<file path="config.mk">
export PLATFORM = asap7
export DESIGN_NAME = countdown10s
export DESIGN_NICKNAME = d
export VERILOG_FILES = /design/src/rtl/countdown_pkg.sv /design/src/rtl/countdown10s_seg7_decode.sv /design/src/rtl/countdown10s.sv
export SDC_FILE = /design/constraint.sdc
export NUM_CORES = 1
export LEC_CHECK = 0
export ABC_AREA = 1
export BUFFER_PORTS_ARGS = -buffer_cell BUFx2_ASAP7_75t_R
export CORE_MARGIN = 0.5
export CORE_UTILIZATION = 61
export CORNER = BC
export DETAILED_ROUTE_END_ITERATION = 8
export PLACE_DENSITY = 0.83
export SYNTH_ARGS = -nofsm -noshare
export SYNTH_HDL_FRONTEND = slang
export SYNTH_SLANG_ARGS = --single-unit
</file>
<file path="constraint.sdc">
# times in ps, capacitances in fF
create_clock -name clk -period 238 [get_ports clk]
set_clock_uncertainty 10 [all_clocks]
set_input_delay 11.9 -clock clk [delete_from_list [all_inputs] [get_ports clk]]
set_output_delay 11.9 -clock clk [all_outputs]
set_load 1 [all_outputs]
</file>
<file path="src/rtl/countdown_pkg.sv">
// Shared types and constants for the single-digit countdown timer and its
// 7-segment display path.
package countdown_pkg;

  typedef enum logic [1:0] {
    ST_IDLE    = 2'd0,
    ST_RUN     = 2'd1,
    ST_PAUSE   = 2'd2,
    ST_EXPIRED = 2'd3
  } state_e;

  localparam logic [3:0] SEG_MAX = 4'd9;

  // Active-low segment patterns, bit order {g,f,e,d,c,b,a}.
  localparam logic [6:0] SEG_PAT_0     = 7'b1000000;
  localparam logic [6:0] SEG_PAT_1     = 7'b1111001;
  localparam logic [6:0] SEG_PAT_2     = 7'b0100100;
  localparam logic [6:0] SEG_PAT_3     = 7'b0110000;
  localparam logic [6:0] SEG_PAT_4     = 7'b0011001;
  localparam logic [6:0] SEG_PAT_5     = 7'b0010010;
  localparam logic [6:0] SEG_PAT_6     = 7'b0000010;
  localparam logic [6:0] SEG_PAT_7     = 7'b1111000;
  localparam logic [6:0] SEG_PAT_8     = 7'b0000000;
  localparam logic [6:0] SEG_PAT_9     = 7'b0010000;
  localparam logic [6:0] SEG_PAT_BLANK = 7'b1111111;

  function automatic logic [3:0] clamp_digit(input logic [3:0] value);
    return (value > SEG_MAX) ? SEG_MAX : value;
  endfunction

endpackage

</file>
<file path="src/rtl/countdown10s_seg7_decode.sv">
// Binary digit to active-low 7-segment decoder; anything above 9 shows blank.
module seg7_decode
  import countdown_pkg::*;
(
  input  logic [3:0] bin_i,
  output logic [6:0] seg_n_o
);

  always_comb begin
    seg_n_o = SEG_PAT_BLANK;
    case (bin_i)
      4'd0:    seg_n_o = SEG_PAT_0;
      4'd1:    seg_n_o = SEG_PAT_1;
      4'd2:    seg_n_o = SEG_PAT_2;
      4'd3:    seg_n_o = SEG_PAT_3;
      4'd4:    seg_n_o = SEG_PAT_4;
      4'd5:    seg_n_o = SEG_PAT_5;
      4'd6:    seg_n_o = SEG_PAT_6;
      4'd7:    seg_n_o = SEG_PAT_7;
      4'd8:    seg_n_o = SEG_PAT_8;
      4'd9:    seg_n_o = SEG_PAT_9;
      default: seg_n_o = SEG_PAT_BLANK;
    endcase
  end

endmodule

</file>
<file path="src/rtl/countdown10s.sv">
// Single-digit countdown timer: preset load, run/pause on ctrl rising edges,
// one decrement per TICK_DIV running clocks, one-cycle done pulse at zero.
module countdown10s
  import countdown_pkg::*;
#(
  parameter int unsigned TICK_DIV = 50_000_000
) (
  input  logic       clk,
  input  logic       rst,
  input  logic       ctrl,
  input  logic       load,
  input  logic [3:0] preset,
  output logic [3:0] seg,
  output logic [6:0] hex,
  output logic       running,
  output logic       done,
  output logic [1:0] dbg_state
);

  localparam int unsigned PW = (TICK_DIV > 1) ? $clog2(TICK_DIV) : 1;
  localparam logic [PW-1:0] PRESC_LAST = PW'(TICK_DIV - 1);

  // Handshake: none; ctrl is a level, load is a single-cycle strobe sampled on
  // every rising edge, outputs are valid continuously.
  state_e          state_q, state_d;
  logic [3:0]      seg_q, seg_d;
  logic [PW-1:0]   presc_q, presc_d;
  logic            running_q;
  logic            done_q, done_d;
  logic            ctrl_q;
  logic            start_ev;
  logic            tick;

  assign start_ev = ctrl & ~ctrl_q;
  assign tick     = (state_q == ST_RUN) && (presc_q == PRESC_LAST);

  always_comb begin
    state_d = state_q;
    seg_d   = seg_q;
    presc_d = presc_q;
    done_d  = 1'b0;
    if (state_q == ST_RUN) begin
      // The prescaler advances on every RUN cycle, including the pause edge,
      // so a resumed step finishes exactly where it left off.
      presc_d = tick ? '0 : presc_q + 1'b1;
      if (tick && (seg_q != 4'd0)) begin
        seg_d = seg_q - 4'd1;
        if (seg_q == 4'd1) begin
          state_d = ST_EXPIRED;
          done_d  = 1'b1;
        end else if (start_ev) begin
          state_d = ST_PAUSE;
        end
      end else if (start_ev) begin
        state_d = ST_PAUSE;
      end
    end else if (load) begin
      seg_d   = clamp_digit(preset);
      presc_d = '0;
      state_d = ST_IDLE;
    end else if (start_ev) begin
      case (state_q)
        ST_IDLE: begin
          if (seg_q != 4'd0) begin
            state_d = ST_RUN;
            presc_d = '0;
          end
        end
        ST_PAUSE: state_d = ST_RUN;
        default:  state_d = state_q;
      endcase
    end
  end

  always_ff @(posedge clk or posedge rst) begin
    if (rst) begin
      state_q   <= ST_IDLE;
      seg_q     <= 4'd0;
      presc_q   <= '0;
      running_q <= 1'b0;
      done_q    <= 1'b0;
      ctrl_q    <= 1'b0;
    end else begin
      state_q   <= state_d;
      seg_q     <= seg_d;
      presc_q   <= presc_d;
      running_q <= (state_d == ST_RUN);
      done_q    <= done_d;
      ctrl_q    <= ctrl;
    end
  end

  seg7_decode u_decode (
    .bin_i   (seg_q),
    .seg_n_o (hex)
  );

  assign seg       = seg_q;
  assign running   = running_q;
  assign done      = done_q;
  assign dbg_state = state_q;

endmodule

</file>
==> out/qor.yml <==
flow_run:
  cap_viol_max_count: 0
sta:
  finalCritPeriodShare: 0.9481
  worst_pin_slew_ps: 116.4
  fin_tns_setup_ps: 0
  fmax_mhz: 4432
  setup_slack_ps: 12.36
  min_period_ps: 225.6
  finalSetupViolCount: 0
  finalMaxSlewViolations: 0
  rsz0062_at_grt: "false"
  hold_viol: 0
  timing.slew.headroom: 0.6363
route:
  drt_wl_total_um: 754
  vias: 2931
  firstDrtPassIters: 3
  drc: 0
  route.m4.wl_um: 70
  drt-vias-per-instance: 6.499
  m2_length_um: 259
  m3_length_um: 407
  dr.first_iter.drc_count: 51
  wl_per_cell_um: 1.672
  highest_layer: "M5"
  antenna_left: 0
critical_path:
  rrSetupSlack_ps: 12
  reg2reg_depth: 10
  critPathMaxFanout: 8
  cp_num_cells: 10
  r2r-end: "seg[1]"
  cp-start-kind: "flip-flop"
  endpoint: "seg[1]"
  crit_type: "flip-flop to flip-flop"
  max_stage_delay_ps: 55
  r2r_start: "presc_q[22]"
  critPathTopFamily: "simple AND/OR/NAND/NOR gates"
  critical_path_required_ps: 254
  crit_arrival_ps: 242
  crit_path_start: "presc_q[22]"
  slowest_stage: "DFFASRHQNx1"
  path_cells: "NOR2x1 -> NAND2x1 -> INVx2 -> NAND2x1 -> NOR2x1 -> NAND2x2 -> NAND2x2 -> NAND2x2 -> NAND2x1 -> OAI21x1"
  critPathBufInv: 1
  end_kind: "flip-flop"
die:
  initial_core_util: 0.6333
  die_area_um2: 82.08
  rows: 29
  fp.dieH_um: 9.060
  ios: 23
  die_w_um: 9.060
  core_area_um2: 62.58
synthesis:
  synth_xor_area_frac: 0.03679
  ys_types: 36
  yosysSeqAreaShare: 0.3348
  syn-mean-instance-area_um2: 0.1304
  synth_area_um2: 39.63
  syn_inst: 304
  synth_compound_area_frac: 0.1751
  ys_ff_latch: 35
  synth_comb_area_leader: "simple AND/OR/NAND/NOR gates"
  synth_warnings: 1
  yosys.area_share.simple: 0.3756
  synthAdderAreaFrac: 0.003311
clocking:
  path_clk_slew_ps: 25
  cts_tree: "done"
  clk_path_buf_depth: 2
  root_buffer: "BUFx2"
  cts_setup_buffers: 0
  cts.htree.levels: 2
  cts_inserted_buffers: 5
  clock_latency_ps: 39
  cts.sinks: 35
global_route:
  grt_overflow: 0
  grt_max_degree: 19
  grt_pass1_vias: 2622
  gr-usage-all-layers: 0.1219
  grt_first_pass_wirelength_um: 1212
cells_and_area:
  layout-drive-gt1-share: 0.2952
  multi_input_area_um2: 23.42
  fillers: 333
  area_delta_synth_final_pct: 19.13
  nets: 401
  antenna_cells: 0
  seqCellArea_um2: 13.27
  layout.cells.non_filler: 451
  post-route-util: 0.7544
  most-common-layout-cells: "BUFx2, NAND2x1, NOR2x1, INVx1"
  final_common_cell: "BUFx2"
place:
  portBuffers: 22
  place.gp.congestion: 0.5406
  preCtsSetupSlack_ps: 15.32
  hpwl_um: 570.1
  place_inst: 428
power_and_ir_drop:
  power_uw: 925.0
  power_per_cell_area_nw_per_um2: 19590
  vdd_drop_max_mv: 5.286
  p_leak_uw: 0.02367
hold_path:
  hold_path_class: "input port to flip-flop"
status:
  status: "complete, no violations"
[routing by layer]
layer / global-route usage / up-vias
M3: 0.2674 / 171
M1: - / 1122
M7: 0 / -
M5: 0.02701 / 0
M2: 0.2730 / 1608
M6: 0 / 0
M4: 0.02178 / 30
[area by class of cell]
cell class / instances / share of cell area
flip-flops and latches: 35 / 0.2810
repair buffers: 57 / 0.09512
tie cells: 35 / 0.03243
clock buffers: 7 / 0.01637
inverters: 43 / 0.04324
well taps: 58 / 0.03582
multi-input cells: 216 / 0.4960
[per-stage QoR]
| step | cell area [um^2] | hold slack (ps) |
|---|---|---|
| 6_report | 47.21 | 8.128 |
| 5_1_grt | 47.21 | 6.789 |
| 4_1_cts | 47.06 | 0.8224 |
| 3_5_place_dp | 45.27 | 3.996 |
| 3_3_place_gp | 45.27 | 3.903 |
| 2_1_floorplan | 41.12 | -8.072 |
[worst reg2reg max path, stage delays in order, from the launching register on]
cell and delay [ps]:
DFFASRHQNx1 55, NOR2x1 21, NAND2x1 20, INVx2 9
NAND2x1 11, NOR2x1 12, NAND2x2 13, NAND2x2 18
NAND2x2 28, NAND2x1 13, OAI21x1 7
[power breakdown]
part / switching [uW] / internal, uW
logic: 326 / 236
clock network: 73.4 / 75.5
registers: 29.5 / 185
[Yosys cell counts (all sizes together)]
master,instances,share of area
OAI21,20,0.059
AO21,17,0.038
OA211,2,0.0059
INV,43,0.052
OA21,5,0.013
NOR2,44,0.10
AND2,11,0.026
OAI22,2,0.0074
NOR3,6,0.028
MAJ,1,0.0033
NAND3,11,0.048
AND4,1,0.0026
TIEHI,1,0.0011
AO22,2,0.0066
NAND2,46,0.11
DFFASRHQN,35,0.33
XOR2,9,0.037
AOI211,1,0.0044
BUF,9,0.022
AND3,15,0.033
AOI21,10,0.029
OR4,5,0.013
AO32,4,0.012
AND5,1,0.0029
OR2,3,0.0066
[registers in the layout, indices dropped and copies added (netlist names)]
signal,flops
ctrl_q,1
dbg_state,2
presc_q,26
running,1
done,1
seg,4
[how the worst min path moves through the flow]
| stage | start | endpoint | cells after the start |
|---|---|---|---|
| after detailed placement | ctrl | ctrl_q | 1 |
| after floorplan | ctrl | ctrl_q | 0 |
| after CTS | preset[1] | seg[1] | 5 |
| after global routing | preset[3] | seg[3] | 5 |
| final | preset[3] | seg[3] | 5 |
| after global placement | ctrl | ctrl_q | 1 |
[cells by family after synthesis]
| logic type | count (synthesis) |
|---|---|
| flops | 35 |
| compound gates | 63 |
| buf+inv | 52 |
| other cells | 1 |
| fa+ha+maj | 1 |
| simple gates | 143 |
| xor+xnor | 9 |
[repair_timing]
item / CTS / global route
resized for setup: 0 / 0
hold buffers: 14 / 2
setup endpoints to repair: 0 / 0
endpoints found under the hold margin: 25 / 2
No activity file was read; power rests on OpenSTA's default activity.
